This design was run with a modified .lib file in place of the original IHP SG13G2 PDK's. Gate delays, capacitances and power were changed (see the excerpt below), so these are not the results of the original IHP SG13G2. The PDK's .lef, .gds and wire RC files are unchanged.

<file path="config.mk">
export PLATFORM = ihp-sg13g2
export DESIGN_NAME = nested_down_counter
export DESIGN_NICKNAME = d
export VERILOG_FILES = /design/src/rtl/nested_down_counter.sv
export SDC_FILE = /design/constraint.sdc
export NUM_CORES = 1
export LEC_CHECK = 0
export BUFFER_PORTS_ARGS = -buffer_cell sg13g2_buf_2
export CAP_MARGIN = 20
export CORE_AREA = 17 17 80 83
export DETAILED_ROUTE_END_ITERATION = 7
export DIE_AREA = 0 0 97 100
export LIB_FILES = /design/modified/sg13g2_stdcell_typ_1p20V_25C.lib
export PLACE_DENSITY = 0.68
export SLEW_MARGIN = 10
export SYNTH_ARGS = -nofsm -noshare
export SYNTH_HDL_FRONTEND = slang
export SYNTH_SLANG_ARGS = --single-unit
export TNS_END_PERCENT = 20
</file>
<file path="constraint.sdc">
create_clock -name clk -period 1.3 [get_ports clk]
set_input_delay 0 -clock clk [delete_from_list [all_inputs] [get_ports clk]]
set_output_delay 0 -clock clk [all_outputs]
set_load 0.02 [all_outputs]
</file>
<file path="src/rtl/nested_down_counter.sv">
`default_nettype none
// ============================================================================
// Module   : nested_down_counter
// Purpose  : Loadable two-level (row, col) down-counter with a start/busy/done
//            handshake and a valid/ready output stream. It walks index pairs
//            from (row_init, col_init) down to (0, 0), with col as the inner
//            loop. The consumer may stall the walk through out_ready.
// Ports    : clk        - rising-edge clock
//            rst        - asynchronous active-low reset
//            start      - one-cycle sweep request, honoured only in IDLE
//            row_init   - starting row, sampled on an accepted start
//            col_init   - starting col, sampled on an accepted start
//            col_stride - (NESTED_DOWN_COUNTER_STRIDE_EN only) col step,
//                         sampled on an accepted start, 0 treated as 1
//            busy       - high in RUN and DONE
//            done       - one-cycle pulse after the final beat is accepted
//            out_valid  - current (row, col) is valid
//            out_ready  - consumer accepts the current beat
//            row, col   - current index pair
//            last       - current beat is the final one of the sweep
// Options  : define NESTED_DOWN_COUNTER_STRIDE_EN to add the col_stride input.
// Revision : 1.0 - initial release
// ============================================================================
module nested_down_counter #(
    parameter int ROW_W = 4,
    parameter int COL_W = 4
) (
    input  logic             clk,
    input  logic             rst,
    input  logic             start,
    input  logic [ROW_W-1:0] row_init,
    input  logic [COL_W-1:0] col_init,
`ifdef NESTED_DOWN_COUNTER_STRIDE_EN
    input  logic [COL_W-1:0] col_stride,
`endif
    output logic             busy,
    output logic             done,
    output logic             out_valid,
    input  logic             out_ready,
    output logic [ROW_W-1:0] row,
    output logic [COL_W-1:0] col,
    output logic             last
);

    typedef enum logic [1:0] {
        ST_IDLE = 2'd0,
        ST_RUN  = 2'd1,
        ST_DONE = 2'd2
    } state_t;

    state_t           r_state;
    logic [COL_W-1:0] r_col_reload;
    logic [COL_W-1:0] w_stride;
    logic             w_col_step;
    logic             w_accept;

`ifdef NESTED_DOWN_COUNTER_STRIDE_EN
    logic [COL_W-1:0] r_stride;

    // A zero stride would stall the inner loop forever; it is stored as 1.
    always_ff @(posedge clk or negedge rst) begin
        if (!rst) begin
            r_stride <= COL_W'(1);
        end else if (r_state == ST_IDLE && start) begin
            r_stride <= (col_stride == '0) ? COL_W'(1) : col_stride;
        end
    end

    assign w_stride = r_stride;
`else
    assign w_stride = COL_W'(1);
`endif

    // The inner index can take another step only while it covers a full
    // stride; otherwise this beat ends the row. With unit stride this is
    // simply col != 0, so the index never underflows.
    assign w_col_step = (col >= w_stride);
    assign w_accept   = out_valid & out_ready;

    // last is the only combinational output: it follows the registered
    // indices directly so it lines up with the beat it describes.
    assign last = (r_state == ST_RUN) && (row == '0) && !w_col_step;

    always_ff @(posedge clk or negedge rst) begin
        if (!rst) begin
            r_state      <= ST_IDLE;
            busy         <= 1'b0;
            done         <= 1'b0;
            out_valid    <= 1'b0;
            row          <= '0;
            col          <= '0;
            r_col_reload <= '0;
        end else begin
            case (r_state)
                ST_IDLE: begin
                    done <= 1'b0;
                    if (start) begin
                        r_col_reload <= col_init;
                        row          <= row_init;
                        col          <= col_init;
                        out_valid    <= 1'b1;
                        busy         <= 1'b1;
                        r_state      <= ST_RUN;
                    end
                end

                ST_RUN: begin
                    if (w_accept) begin
                        if (w_col_step) begin
                            col <= col - w_stride;
                        end else if (row != '0) begin
                            row <= row - 1'b1;
                            col <= r_col_reload;
                        end else begin
                            // Final beat taken: done is registered so it
                            // pulses during the single DONE cycle.
                            out_valid <= 1'b0;
                            done      <= 1'b1;
                            r_state   <= ST_DONE;
                        end
                    end
                end

                ST_DONE: begin
                    done    <= 1'b0;
                    busy    <= 1'b0;
                    r_state <= ST_IDLE;
                end

                default: begin
                    done      <= 1'b0;
                    busy      <= 1'b0;
                    out_valid <= 1'b0;
                    r_state   <= ST_IDLE;
                end
            endcase
        end
    end

endmodule
`default_nettype wire
</file>
<file path="ihp-sg13g2_excerpts/config.mk">
# Some lines of ihp-sg13g2/config.mk
# A value set with ?= is a default, which the design's own settings replace.
export DONT_USE_CELLS += \
sg13g2_lgcp_1 \
sg13g2_sighold \
sg13g2_slgcp_1 \
sg13g2_dfrbp_2
export IO_PLACER_V ?= Metal2
export IO_PLACER_H ?= Metal3
export CORE_MARGIN ?= 17.5
export PLACE_DENSITY ?= 0.65
export MIN_ROUTING_LAYER    ?= Metal2
export MAX_ROUTING_LAYER    ?= Metal5
</file>
<file path="ihp-sg13g2_excerpts/tech.lef">
# Some lines of ihp-sg13g2/lef/sg13g2_tech.lef
LAYER Metal2
  TYPE ROUTING ;
  DIRECTION VERTICAL ;
  PITCH 0.48 ;
  WIDTH 0.20 ;
END Metal2
LAYER Metal3
  TYPE ROUTING ;
  DIRECTION HORIZONTAL ;
  PITCH 0.42 ;
  WIDTH 0.20 ;
END Metal3
LAYER Metal4
  TYPE ROUTING ;
  DIRECTION VERTICAL ;
  PITCH 0.48 ;
  WIDTH 0.20 ;
END Metal4
LAYER Metal5
  TYPE ROUTING ;
  DIRECTION HORIZONTAL ;
  PITCH 0.42 ;
  WIDTH 0.20 ;
END Metal5
# Some lines of ihp-sg13g2/lef/sg13g2_stdcell.lef
SITE CoreSite
  CLASS CORE ;
  SIZE 0.48 BY 3.78 ;
END CoreSite
</file>
<file path="ihp-sg13g2_excerpts/setRC.tcl">
# Some lines of ihp-sg13g2/setRC.tcl
# Resistance in kohm and capacitance in pF, per um of wire. Final timing uses extracted values instead.
set_layer_rc -layer Metal2 -resistance 2.53519E-03 -capacitance 1.69121E-04
set_layer_rc -layer Metal3 -resistance 1.54329E-03 -capacitance 1.82832E-04
set_layer_rc -layer Metal4 -resistance 6.31424E-04 -capacitance 1.66454E-04
set_layer_rc -layer Metal5 -resistance 6.84051E-04 -capacitance 8.57431E-05
set_wire_rc -signal -resistance 2.07259E-03 -capacitance 1.73072E-04
set_wire_rc -clock -resistance 2.48603E-03 -capacitance 1.44812E-04
</file>
<file path="ihp-sg13g2_excerpts/modified/cells.lib">
/* modified .lib (not the original values) */
/* Excerpt of the modified library that the flow read. Cells: for some kinds of gate, the type with
   the most instances after synthesis (run 1). Some cells of the worst setup path after synthesis
   (run 1) are included. Some of that path's arcs have their delay table, with only the index points
   near the path's slews and loads. The other tables are samples, cut to their first index points.
   Everything else is left out. */
/* /design/modified/sg13g2_stdcell_typ_1p20V_25C.lib (modified) */
library (sg13g2_stdcell_typ_1p20V_25C) {
  delay_model : table_lookup;
  capacitive_load_unit (1,pf);
  leakage_power_unit : "1pW";
  time_unit : "1ns";
  voltage_unit : "1V";
  nom_voltage : 1.2;
  power_lut_template (POWER_7x7ds1) {
    variable_1 : input_transition_time;
    variable_2 : total_output_net_capacitance;
  }
  lu_table_template (TIMING_DELAY_7x7ds1) {
    variable_1 : input_net_transition;
    variable_2 : total_output_net_capacitance;
  }
  power_lut_template (passive_POWER_7x1ds1) {
    variable_1 : input_transition_time;
  }
  cell (sg13g2_a21oi_1) {
    area : 9.072;
    cell_leakage_power : 140.807;
    pin (Y) {
      direction : "output";
      function : "!((A1*A2)+B1)";
      max_capacitance : 0.3;
      timing () {
        related_pin : "A1";
        timing_sense : negative_unate;
        timing_type : combinational;
        cell_rise (TIMING_DELAY_7x7ds1) {
          index_1 ("0.0186, 0.0966");
          index_2 ("0.001, 0.0234, 0.039");
          values ( \
            "0.0351826, 0.134027, 0.201552", \
            "0.0544859, 0.158371, 0.226214" \
          );
        }
      }
    }
    pin (A1) {
      direction : "input";
      capacitance : 0.00358656;
    }
    pin (A2) {
      direction : "input";
      capacitance : 0.00362889;
    }
    pin (B1) {
      direction : "input";
      capacitance : 0.00342517;
    }
  }
  cell (sg13g2_and3_1) {
    area : 12.7008;
    cell_leakage_power : 134.929;
    pin (X) {
      direction : "output";
      function : "(A*B*C)";
      max_capacitance : 0.3;
      timing () {
        related_pin : "A";
        timing_sense : positive_unate;
        timing_type : combinational;
        cell_rise (TIMING_DELAY_7x7ds1) {
          index_1 ("0.0186, 0.0966, 0.174");
          index_2 ("0.001, 0.0234");
          values ( \
            "0.0782133, 0.143992", \
            "0.105879, 0.172102", \
            "0.126019, 0.193577" \
          );
        }
      }
    }
    pin (A) {
      direction : "input";
      capacitance : 0.00301751;
    }
    pin (B) {
      direction : "input";
      capacitance : 0.00299215;
    }
    pin (C) {
      direction : "input";
      capacitance : 0.00300175;
    }
  }
  cell (sg13g2_buf_4) {
    area : 14.5152;
    cell_leakage_power : 408.198;
    pin (X) {
      direction : "output";
      function : "A";
      max_capacitance : 1.2;
      timing () {
        related_pin : "A";
        timing_sense : positive_unate;
        timing_type : combinational;
        cell_rise (TIMING_DELAY_7x7ds1) {
          index_1 ("0.0186, 0.0966, 0.174");
          index_2 ("0.001, 0.0936, 0.156");
          values ( \
            "0.07228, 0.149401, 0.194304", \
            "0.114813, 0.193141, 0.23781", \
            "0.14491, 0.225761, 0.270257" \
          );
        }
      }
    }
    pin (A) {
      direction : "input";
      capacitance : 0.00333193;
    }
  }
  cell (sg13g2_dfrbpq_1) {
    area : 48.9888;
    cell_leakage_power : 786.195;
    pin (Q) {
      direction : "output";
      function : "IQ";
      max_capacitance : 0.3;
      timing () {
        related_pin : "CLK";
        timing_sense : non_unate;
        timing_type : rising_edge;
        cell_fall (TIMING_DELAY_7x7ds1) {
          index_1 ("0.0186, 0.0966");
          index_2 ("0.039, 0.0648");
          values ( \
            "0.175486, 0.216618", \
            "0.202754, 0.243865" \
          );
        }
      }
    }
    pin (CLK) {
      direction : "input";
      capacitance : 0.00265889;
      internal_power () {
        rise_power (passive_POWER_7x1ds1) {
          index_1 ("0.0186, 0.0966");
          values ( \
            "0.0130352, 0.0125794" \
          );
        }
      }
    }
    pin (D) {
      direction : "input";
      capacitance : 0.00136284;
    }
    pin (RESET_B) {
      direction : "input";
      capacitance : 0.00488319;
    }
    ff (IQ,IQN) {
      clear : "RESET_B'";
      clocked_on : "CLK";
      next_state : "D";
    }
  }
  cell (sg13g2_inv_1) {
    area : 5.4432;
    cell_leakage_power : 79.384;
    pin (Y) {
      direction : "output";
      function : "!(A)";
      max_capacitance : 0.3;
      timing () {
        related_pin : "A";
        timing_sense : negative_unate;
        timing_type : combinational;
        cell_rise (TIMING_DELAY_7x7ds1) {
          index_1 ("0.0186, 0.0966");
          index_2 ("0.001, 0.0234");
          values ( \
            "0.0168631, 0.0696155", \
            "0.0326634, 0.104451" \
          );
        }
      }
    }
    pin (A) {
      direction : "input";
      capacitance : 0.00240866;
    }
  }
  cell (sg13g2_mux2_1) {
    area : 18.144;
    cell_leakage_power : 241.412;
    pin (X) {
      direction : "output";
      function : "(!S*A0)+(S*A1)";
      max_capacitance : 0.3;
      timing () {
        related_pin : "A0";
        timing_sense : positive_unate;
        timing_type : combinational;
        cell_fall (TIMING_DELAY_7x7ds1) {
          index_1 ("0.0186, 0.0966, 0.174");
          index_2 ("0.001, 0.0234");
          values ( \
            "0.0816357, 0.144157", \
            "0.108178, 0.171615", \
            "0.128286, 0.193628" \
          );
        }
      }
      internal_power () {
        related_pin : "S";
        rise_power (POWER_7x7ds1) {
          index_1 ("0.0186, 0.0966, 0.174");
          index_2 ("0.001, 0.0234");
          values ( \
            "0.00825986, 0.00860621", \
            "0.00817674, 0.00850552", \
            "0.00814835, 0.0084127" \
          );
        }
      }
    }
    pin (A0) {
      direction : "input";
      capacitance : 0.00241908;
    }
    pin (A1) {
      direction : "input";
      capacitance : 0.00250961;
    }
    pin (S) {
      direction : "input";
      capacitance : 0.00439377;
    }
  }
  cell (sg13g2_nand3_1) {
    area : 9.072;
    cell_leakage_power : 175.241;
    pin (Y) {
      direction : "output";
      function : "!(A*B*C)";
      max_capacitance : 0.3;
      timing () {
        related_pin : "A";
        timing_sense : negative_unate;
        timing_type : combinational;
        cell_rise (TIMING_DELAY_7x7ds1) {
          index_1 ("0.0186, 0.0966, 0.174");
          index_2 ("0.001, 0.0234, 0.039");
          values ( \
            "0.0207511, 0.0724036, 0.107427", \
            "0.0399283, 0.107218, 0.143368", \
            "0.0494444, 0.134884, 0.175199" \
          );
        }
      }
    }
    pin (A) {
      direction : "input";
      capacitance : 0.00239021;
    }
    pin (B) {
      direction : "input";
      capacitance : 0.00249788;
    }
    pin (C) {
      direction : "input";
      capacitance : 0.00247271;
    }
  }
  cell (sg13g2_nor3_1) {
    area : 9.072;
    cell_leakage_power : 87.4774;
    pin (Y) {
      direction : "output";
      function : "!(A+B+C)";
      max_capacitance : 0.3;
      timing () {
        related_pin : "A";
        timing_sense : negative_unate;
        timing_type : combinational;
        cell_rise (TIMING_DELAY_7x7ds1) {
          index_1 ("0.0186, 0.0966, 0.174");
          index_2 ("0.001, 0.0234");
          values ( \
            "0.0522013, 0.187409", \
            "0.0695912, 0.206029", \
            "0.0801523, 0.220784" \
          );
        }
      }
    }
    pin (A) {
      direction : "input";
      capacitance : 0.00270988;
    }
    pin (B) {
      direction : "input";
      capacitance : 0.00272003;
    }
    pin (C) {
      direction : "input";
      capacitance : 0.00260888;
    }
  }
  cell (sg13g2_o21ai_1) {
    area : 9.072;
    cell_leakage_power : 117.775;
    pin (Y) {
      direction : "output";
      function : "!((A1+A2)*B1)";
      max_capacitance : 0.3;
      timing () {
        related_pin : "A2";
        timing_sense : negative_unate;
        timing_type : combinational;
        cell_rise (TIMING_DELAY_7x7ds1) {
          index_1 ("0.0186, 0.0966");
          index_2 ("0.001, 0.0234");
          values ( \
            "0.0625777, 0.231509", \
            "0.0940502, 0.269631" \
          );
        }
        cell_fall (TIMING_DELAY_7x7ds1) {
          index_1 ("0.0186, 0.0966");
          index_2 ("0.001, 0.0234, 0.039");
          values ( \
            "0.042075, 0.14303, 0.21171", \
            "0.0669452, 0.180553, 0.25012" \
          );
        }
      }
      internal_power () {
        related_pin : "B1";
        rise_power (POWER_7x7ds1) {
          index_1 ("0.0186, 0.0966");
          index_2 ("0.001, 0.0234");
          values ( \
            "0.00189875, 0.00247455", \
            "0.0017268, 0.00220992" \
          );
        }
      }
    }
    pin (A1) {
      direction : "input";
      capacitance : 0.00384357;
    }
    pin (A2) {
      direction : "input";
      capacitance : 0.00380828;
    }
    pin (B1) {
      direction : "input";
      capacitance : 0.00365898;
    }
  }
  cell (sg13g2_or4_1) {
    area : 14.5152;
    cell_leakage_power : 121.627;
    pin (X) {
      direction : "output";
      function : "(A+B+C+D)";
      max_capacitance : 0.3;
      timing () {
        related_pin : "B";
        timing_sense : positive_unate;
        timing_type : combinational;
        cell_fall (TIMING_DELAY_7x7ds1) {
          index_1 ("0.0186, 0.0966");
          index_2 ("0.001, 0.0234, 0.039");
          values ( \
            "0.194018, 0.287036, 0.33116", \
            "0.222401, 0.315587, 0.359904" \
          );
        }
      }
    }
    pin (A) {
      direction : "input";
      capacitance : 0.00279488;
    }
    pin (B) {
      direction : "input";
      capacitance : 0.00269692;
    }
    pin (C) {
      direction : "input";
      capacitance : 0.00266154;
    }
    pin (D) {
      direction : "input";
      capacitance : 0.00257287;
    }
  }
}
</file>
Results with the modified .lib:
# Yosys cells after proc, flatten, opt, wreduce, memory -nomap -nowiden
# Index checks and enable logic that the tools add are counted.
dict set report op_classes {
  n_addsub 2
  bitwise_logic 3
  n_lt_le_gt_ge 1
  n_mux 25
  reduce_logical 14
  eq_ne 8
}
# operator n
set ops {}
lappend ops {{4-bit two-way mux} 8}
lappend ops {{4-bit case mux with 2 select lines} 2}
lappend ops {{5-bit AND reduction} 2}
lappend ops {{1-bit two-way mux} 8}
lappend ops {{2-bit two-way mux} 4}
lappend ops {{2-bit != test, second input constant} 4}
lappend ops {{4-bit AND reduction} 2}
lappend ops {{4-bit by 1-bit subtractor with 4-bit output, second input constant} 2}
lappend ops {{4-bit by 1-bit >= comparator with 1-bit output, second input constant} 1}
lappend ops {{4-bit zero test} 1}
lappend ops {{2-bit case mux with 2 select lines} 1}
lappend ops {{2-bit AND reduction} 2}
lappend ops {{4-bit nonzero test} 1}
lappend ops {{3-bit by 2-bit != test with 1-bit output, second input constant} 1}
lappend ops {{1-bit case mux with 3 select lines} 1}
lappend ops {{3-bit AND reduction} 1}
lappend ops {{2-bit by 1-bit == test with 1-bit output, second input constant} 1}
lappend ops {{2-bit == test, second input constant} 1}
lappend ops {{1-bit logical AND} 2}
lappend ops {{2-bit zero test} 1}
lappend ops {{2-bit by 1-bit != test with 1-bit output, second input constant} 1}
lappend ops {{1-bit inverter} 2}
lappend ops {{1-bit case mux with 2 select lines} 1}
lappend ops {{2-bit nonzero test} 1}
lappend ops {{2 further kinds} 2}
dict set report word_totals {
  word_cells 60
  reg_bits 17
}

# Logic depth before layout (Yosys ltp)
# Gate-level depths: netlist (run 1).
dict set report logic_depth {
  depth_word 5
  mapped_depth 6
  mapped_depth_nobuf 4
}

# Worst setup path before layout (run 1)
# Ideal clock, no wire load.
dict set report synth_path {
  kind {register to register}
  start {register col[0]}
  end {register col[0]}
  setup_slack_ns 0.491
  arrival_ns 0.722
  n_path_buf 0
  period_less_slack_ns 0.809
  stages_incl_launch_ff 5
  setup_time_ns 0.087
  path_cell_list {dfrbpq_1 -> or4_1 -> o21ai_1 -> o21ai_1 -> mux2_1}
}
dict set report synth_between {
  elab_chain_cells 4
}
# element line
set synth_rtl {}
lappend synth_rtl {{start, declared} 41} ;# output logic [COL_W-1:0] col,
lappend synth_rtl {{start signal, assigned} 100} ;# col <= col_init;
lappend synth_rtl {{start signal, assigned} 110} ;# col <= col - w_stride;
lappend synth_rtl {{start signal, assigned} 113} ;# col <= r_col_reload;
lappend synth_rtl {{4-bit by 1-bit subtractor with 4-bit output / 4-bit by 1-bit >= comparator with 1-bit output (equally long branches)} {110, 77}}
lappend synth_rtl {{4-bit two-way mux} 109} ;# if (w_col_step) begin
lappend synth_rtl {{4-bit two-way mux} 108} ;# if (w_accept) begin
lappend synth_rtl {{4-bit case mux with 2 select lines} 94} ;# case (r_state)
# Parallel ways exist; a longest one is shown, timed or not. The select of a mux whose other input is x is not followed.
# A chain may end at the register's enable or synchronous reset.

# Final worst setup path (run 1)
dict set report layout_path {
  start {register r_state[0]}
  end {output last}
}
dict set report layout_between {
  elab_chain_cells 3
}
# element line
set layout_rtl {}
lappend layout_rtl {{start, declared} 51} ;# state_t r_state;
lappend layout_rtl {{start signal, assigned} 86} ;# r_state <= ST_IDLE;
lappend layout_rtl {{start signal, assigned} 103} ;# r_state <= ST_RUN;
lappend layout_rtl {{start signal, assigned} 119} ;# r_state <= ST_DONE;
lappend layout_rtl {{2-bit by 1-bit == test with 1-bit output} 82} ;# assign last = (r_state == ST_RUN) && (row == '0) && !w_col_step;
lappend layout_rtl {{1-bit logical AND (2 in a row)} 82}
lappend layout_rtl {{end, declared} 42} ;# output logic last
# Every way passes these cells.

# Cells and area after synthesis (run 1), for the excerpt's cell types
# lib_cell n area_um2
set synth_cell_usage {}
lappend synth_cell_usage {dfrbpq_1 17 832.8}
lappend synth_cell_usage {o21ai_1 14 127.0}
lappend synth_cell_usage {inv_1 10 54.4}
lappend synth_cell_usage {a21oi_1 9 81.6}
lappend synth_cell_usage {mux2_1 6 108.9}
lappend synth_cell_usage {nand3_1 6 54.4}
lappend synth_cell_usage {nor3_1 5 45.4}
lappend synth_cell_usage {buf_4 2 29.0}
lappend synth_cell_usage {or4_1 1 14.5}
lappend synth_cell_usage {and3_1 1 12.7}
lappend synth_cell_usage {{types not in the excerpt (16)} 31 359.2}
lappend synth_cell_usage {total 102 1720.0}

# Slew, load and delay along the worst setup path after synthesis (run 1)
# Ideal clock, no wire load.
dict set report synth_launch {
  kind {register to register}
  launch_clock_arrival_ns 0.0000
}
# lib_cell arc edges input_slew_ns load_pF arc_delay_ns t_out_ns
set synth_path_arcs {}
lappend synth_path_arcs {dfrbpq_1 {CLK -> Q} {rise -> fall} 0.0000 0.0413 0.1727 0.1727}
lappend synth_path_arcs {or4_1 {B -> X} {fall -> fall} 0.0950 0.0137 0.2748 0.4475}
lappend synth_path_arcs {o21ai_1 {A2 -> Y} {fall -> rise} 0.0817 0.0040 0.1116 0.5590}
lappend synth_path_arcs {o21ai_1 {A2 -> Y} {rise -> fall} 0.0906 0.0024 0.0720 0.6310}
lappend synth_path_arcs {mux2_1 {A0 -> X} {fall -> fall} 0.0435 0.0014 0.0912 0.7222}
dict set report synth_path_end {
  arrival_ns 0.7222
  required_ns 1.2134
  setup_slack_ns 0.4912
}

Results with the modified .lib:
==> flow_summary_export.csv, run 1 <==
group,metric,value,unit
run_status,status,"complete, no violations",
cts,clockBufferDepth,2,
cts,cts_tree,"done",
die,tapCellCount,0,
detailed_routing,ant_nets,0,
worst_setup_path,critPathMaxStageDelay,0.18,ns
synth,ys_seq_elements,17,
worst_setup_path,critPathMaxFanout,7,
timing,relSlewSlack,91.08,%
power,switching_power,0.0006514,W
finish,layout.nets,152,
worst_setup_path,reg2reg_depth,6,
grt,grt_pass1_wl,5.731,mm
synth,ys.warnings.count,1,
power,p_leak,163.7,nW
die,die_height,100,um
timing,fmax,1067,MHz
timing,worst_slew_pin_slew,0.2237,ns
power,intPower,0.001619,W
detailed_routing,wl_metal2,1.702,mm
worst_setup_path,path_cells,"buf_1, nor2b_1, nand3_1, inv_1, buf_2",
min_path,whs_path_depth,3,
finish,multi_input_area,762.0,sq um
cts,cts-root-buf,"buf_2",
worst_setup_path,start_kind,"flip-flop",
die,start_util,45.58,%
detailed_routing,drc,0,
timing,setup_ws,0.3627,ns
grt,grt_max_degree,9,
timing,fanout_violations,0,
detailed_routing,metal3_wirelength,1.566,mm
grt,grt_antenna_before_repair,0,
cts,clk_latency,0.20,ns
finish,layout_commonest_cell,"buf_2",
power,p_per_area,1093,nW/um^2
detailed_routing,first_pass_iters,4,
worst_setup_path,slowest_stage,"dfrbpq_1",
grt,grt_pass1_vias,914,
timing,finalMaxSlewViolations,0,
die,num_rows,16,
detailed_routing,drt-total-wl,3.323,mm
synth,syn-mean-instance-area,16.86,sq um
synth,synthesis.area,1720,sq um
synth,synth-seq-area-share,48.42,%
synth,yosysUniqueCellTypes,26,
power,p_comb_share,33.0,%
min_path,worstHoldPathType,"in -> reg",
synth,syn_inst,102,
cts,numCtsBuffers,5,
place,port_buffers,23,
die,fp.dieArea,9700,sq um
detailed_routing,viasPerCell,6.255,
worst_setup_path,r2r_slack,0.41,ns
place,hpwl,2.573,mm
die,die_w,97,um
power,vdd_drop_max,7.225,mV
grt,grt-ovfl-total,0,
finish,fillers,210,
cts,cts_sinks,17,
timing,setup_viol,0,
worst_setup_path,crit_path_start,"r_state[0]",
timing,finalCriticalPeriod,0.9373,ns
cts,cts.htree.levels,2,
die,pin_count,24,
place,gp_congestion,0.4895,
timing,min_period_over_period,72.10,%
cts,ctsResizeCount,0,
power,pwr-share-seq,57.6,%
worst_setup_path,crit_type,"reg -> out",
worst_setup_path,cp-end-kind,"primary output",
detailed_routing,vias,882,
timing,finalSetupTns,0,ns
finish,area_growth,20.78,%
detailed_routing,initialDrtViolationCount,117,
detailed_routing,dr_wl_metal4,55,um
timing,skew,0.01178,ns
worst_setup_path,required,1.30,ns
finish,drive_above_1_share,22.70,%
flow_run,maxCapViolCount,0,
grt,grt_util_all_layers,5.572,%
worst_setup_path,crit_arrival,0.94,ns
die,core,3774,sq um
worst_setup_path,timing.rr.start,"r_state[0]",
detailed_routing,wl_per_cell,23.57,um
power,p_clk_share,9.4,%
synth,mappedNetlistNets,114,
power,swShare,28.69,%
timing,rsz0062_at_grt,"no",
finish,insertedDiodeCount,0,
finish,seqCellArea,832.8,sq um
worst_setup_path,reg2reg_to,"row[2]",
finish,final_cell_mix,"buf_2 (28), dfrbpq_1 (17), o21ai_1 (14)",
worst_setup_path,crit_end,"last",
timing,hold_viol,0,
place,dp_worst_setup_slack,0.4301,ns
cts,clk_pin_slew_worst_paths,0.05,ns
-- state kept, by name, summed over array words and instances, names as in the netlist --
register and count:
col 4, r_col_reload 4, row 4, r_state 2
busy 1, done 1, out_valid 1
-- how the worst min path moves through the flow --
stage	start	end	slack (ns)
2_1_floorplan	rst	busy	0.07
3_3_place_gp	row_init[3]	row[3]	0.14
3_5_place_dp	row_init[3]	row[3]	0.15
4_1_cts	start	out_valid	0.001
5_1_grt	row_init[0]	row[0]	0.006
6_report	start	out_valid	0.01
-- area by class of cell --
| cell class | count | area share (%) |
|---|---|---|
| Sequential cell | 17 | 40.09 |
| Timing Repair Buffer | 36 | 17.64 |
| Clock buffer | 5 | 2.183 |
| Inverter | 10 | 2.620 |
| Clock inverter | 3 | 0.7860 |
| Multi-Input combinational cell | 70 | 36.68 |
-- what timing repair did --
action | 4_1_cts | 5_1_grt
hold buffers | 7 | 0
hold endpoints to repair | 9 | 0
setup buffers | 0 | 0
endpoints found under the setup margin | 0 | 0
-- cells in the mapped netlist (all sizes together) --
cell	instances	area share, %
nand3	6	3.2
nor4	3	3.2
nand3b	1	0.74
nand4	1	0.63
o21ai	14	7.4
a221oi	4	3.4
and3	1	0.74
a22oi	1	0.63
mux2	6	6.3
or2	1	0.53
inv	10	3.2
or4	1	0.84
nor2b	2	1.1
dfrbpq	17	48
nor2	4	1.7
a21o	4	3.1
a21oi	9	4.7
buf	5	4.1
nand2b	3	1.9
nand2	4	1.7
nor3	5	2.6
-- worst max-delay path: cells and delay by family (launching register included) --
family                 cells  cell delay [ns]
and+or+nand+nor            2             0.30
buffers and inverters      3             0.28
DFF                        1             0.18
-- logic make-up after synthesis --
logic type      count (synthesis)  synth area share [%]
compound gates                 32                 19.20
simple gates                   32                 18.78
flops                          17                 48.42
buf+inv                        15                 7.279
mux                             6                 6.329
-- layer usage --
metal	track usage, %	share of wire, %
Metal2	14.28	51
Metal4	0	1.7
Metal5	0	0
Metal3	8.811	47
-- through the flow --
step	instances	power, W	hold WS, ns	cell area (sq um)	utilization [%]
after floorplan	102	0.001819	0.06985	1720	-
after global placement	126	0.002038	0.1422	1901	50.38
after detailed placement	126	0.002051	0.1450	1901	50.38
after CTS	141	0.002276	0.001439	2077	55.05
after global routing	141	0.002412	0.006408	2077	55.05
final	141	0.002270	0.01193	2077	55.05
-- power by group through the flow --
stage                     Combinational, W  Sequential [W]  Clock [W]
after global routing              0.000831         0.00134   0.000244
final                             0.000748         0.00131   0.000214
after detailed placement          0.000728         0.00132          0
after floorplan                   0.000455         0.00136          0
after CTS                         0.000750         0.00131   0.000217
after global placement            0.000719         0.00132          0
(Power assumes the default switching activity.)
==> run 2, diff against run 1 <==
- clock period: 1.3 -> 1 ns (I/O delays scaled with it)
Results with the modified .lib:
==> run 2 against run 1 <==
Compared with the run above: sequential cell count did not move; total power rose by 30%; cell area rose by 1.8%; wire length fell by 4.3%; die area did not move; hold slack improved by 0.014 ns; critical endpoint is now col[3]; global-route usage fell by 0.27 points; sequential share of layout area fell by 0.72 points; sequential power rose by 29%; via count fell by 0.23%; utilization rose by 1.0 points; register-to-register slack got worse by 0.26 ns.
==> flow_summary_export.csv, run 2 (synthesis gave the netlist of run 1 again) <==
group,metric,value,unit
run_status,status,"complete, no violations",
timing,hold_viol,0,
die,core,3774,sq um
timing,setup_viol,0,
detailed_routing,metal3_wirelength,1.583,mm
finish,reg.largest.list,"col x4, r_col_reload x4, row x4",
worst_setup_path,required,1.09,ns
worst_setup_path,crit_arrival,0.97,ns
place,gp_congestion,0.4862,
detailed_routing,ant_nets,0,
cts,cts.htree.levels,2,
detailed_routing,vias,880,
die,tapCellCount,0,
worst_setup_path,slowest_stage,"dlygate4sd3_1",
worst_setup_path,start_kind,"input pin",
worst_setup_path,crit_end,"col[3]",
worst_setup_path,cp-end-kind,"flip-flop",
finish,fillers,213,
detailed_routing,routed.top_layer,"Metal4",
place,port_buffers,23,
detailed_routing,initialDrtViolationCount,103,
finish,seqCellArea,832.8,sq um
detailed_routing,wl_per_cell,22.08,um
worst_setup_path,path_cells,"dlygate4sd3_1, buf_2, nand3_1, a21o_2, nand2b_2, o21ai_1",
finish,multi_input_area,762.0,sq um
detailed_routing,drc,0,
power,p_leak,159.8,nW
worst_setup_path,critPathMaxStageDelay,0.35,ns
timing,rsz0062_at_grt,"no",
die,die_w,97,um
worst_setup_path,reg2reg_to,"col[0]",
timing,finalMaxSlewViolations,0,
detailed_routing,dr_wl_metal4,67,um
die,num_rows,16,
place,placed_area,1923,sq um
cts,clk_latency,0.19,ns
grt,grt_max_degree,9,
timing,finalSetupTns,0,ns
worst_setup_path,critPathMaxFanout,7,
cts,cts_tree,"done",
detailed_routing,drt-total-wl,3.180,mm
timing,worst_slew_pin_slew,0.2157,ns
grt,grt_antenna_before_repair,0,
finish,design_area,2116,sq um
grt,grt_util_all_layers,5.304,%
cts,cts-root-buf,"buf_2",
die,start_util,45.58,%
die,fp.dieArea,9700,sq um
finish,drive_above_1_share,22.92,%
min_path,worstHoldPathType,"in -> reg",
timing,skew,0.006069,ns
timing,relSlewSlack,91.40,%
detailed_routing,wl_metal2,1.529,mm
cts,cts_sinks,17,
power,p_per_area,1394,nW/um^2
finish,final_cell_mix,"buf_2 (28), dfrbpq_1 (17), o21ai_1 (14)",
die,die_height,100,um
power,vdd_drop_max,9.835,mV
die,pin_count,24,
cts,clk_pin_slew_worst_paths,0.05,ns
worst_setup_path,timing.rr.start,"col[0]",
timing,min_period_over_period,87.82,%
finish,layout.nets,155,
finish,layout_commonest_cell,"buf_2",
detailed_routing,first_pass_iters,4,
grt,grt_pass1_wl,5.565,mm
worst_setup_path,r2r_slack,0.15,ns
finish,insertedDiodeCount,0,
grt,grt_pass1_vias,972,
timing,fmax,1139,MHz
timing,finalCriticalPeriod,0.8782,ns
grt,grt-ovfl-total,0,
finish,area_growth,23.00,%
cts,clockBufferDepth,2,
detailed_routing,viasPerCell,6.111,
worst_setup_path,crit_path_start,"out_ready",
timing,fanout_violations,0,
cts,numCtsBuffers,5,
worst_setup_path,crit_type,"in -> reg",
worst_setup_path,reg2reg_depth,4,
place,hpwl,2.523,mm
flow_run,maxCapViolCount,0,
run 2: routing by layer:
metal / track usage [%] / vias to the layer above
Metal5: 0 / -
Metal4: 0 / 0
Metal3: 9.077 / 13
Metal2: 12.63 / 402
Metal1: - / 465
run 2: worst min path at each step:
stage,from,to,slack [ns],depth (start not counted)
final,row_init[2],row[2],0.03,3
after global placement,row_init[3],row[3],0.14,3
after floorplan,rst,busy,0.07,0
after CTS,row_init[2],row[2],0.01,3
after detailed placement,row_init[3],row[3],0.15,3
after global routing,row_init[2],row[2],0.01,3
run 2: report_power, final:
| group | total [W] | switching, W | internal, W |
|---|---|---|---|
| Clock | 0.000268 | 0.000143 | 0.000124 |
| Sequential | 0.00169 | 0.000173 | 0.00152 |
| Combinational | 0.000992 | 0.000508 | 0.000483 |
run 2: final cells by class:
type	count	share of cell area (%)
flip-flops and latches	17	39.37
multi-input cells	70	36.02
clock buffers	5	2.144
clock inverters	3	0.7719
repair buffers	39	19.13
inverters	10	2.573
run 2: worst max-delay path, delay by kind of cell:
kind,cells,cell delay [ns]
and+or+nand+nor,2,0.25
AOI/OAI and AO/OA,2,0.28
buffers and inverters,2,0.43
run 2: metrics by stage:
step                      utilization [%]  total power, W  hold WS (ns)  cells  setup WS (ns)
after global placement              50.96        0.002668        0.1418    128         0.1897
after global routing                56.06        0.003140       0.01072    144        0.02845
after detailed placement            50.96        0.002684        0.1486    128         0.1707
final                               56.06        0.002948       0.02575    144         0.1218
after floorplan                         -        0.002365       0.06985    102         0.1912
after CTS                           56.06        0.002975       0.01235    144         0.1331
run 2: repair_timing:
item | 4_1_cts | 5_1_grt
resized for setup | 0 | 0
hold buffers | 8 | 0
hold endpoints to repair | 10 | 0
setup buffers | 0 | 0
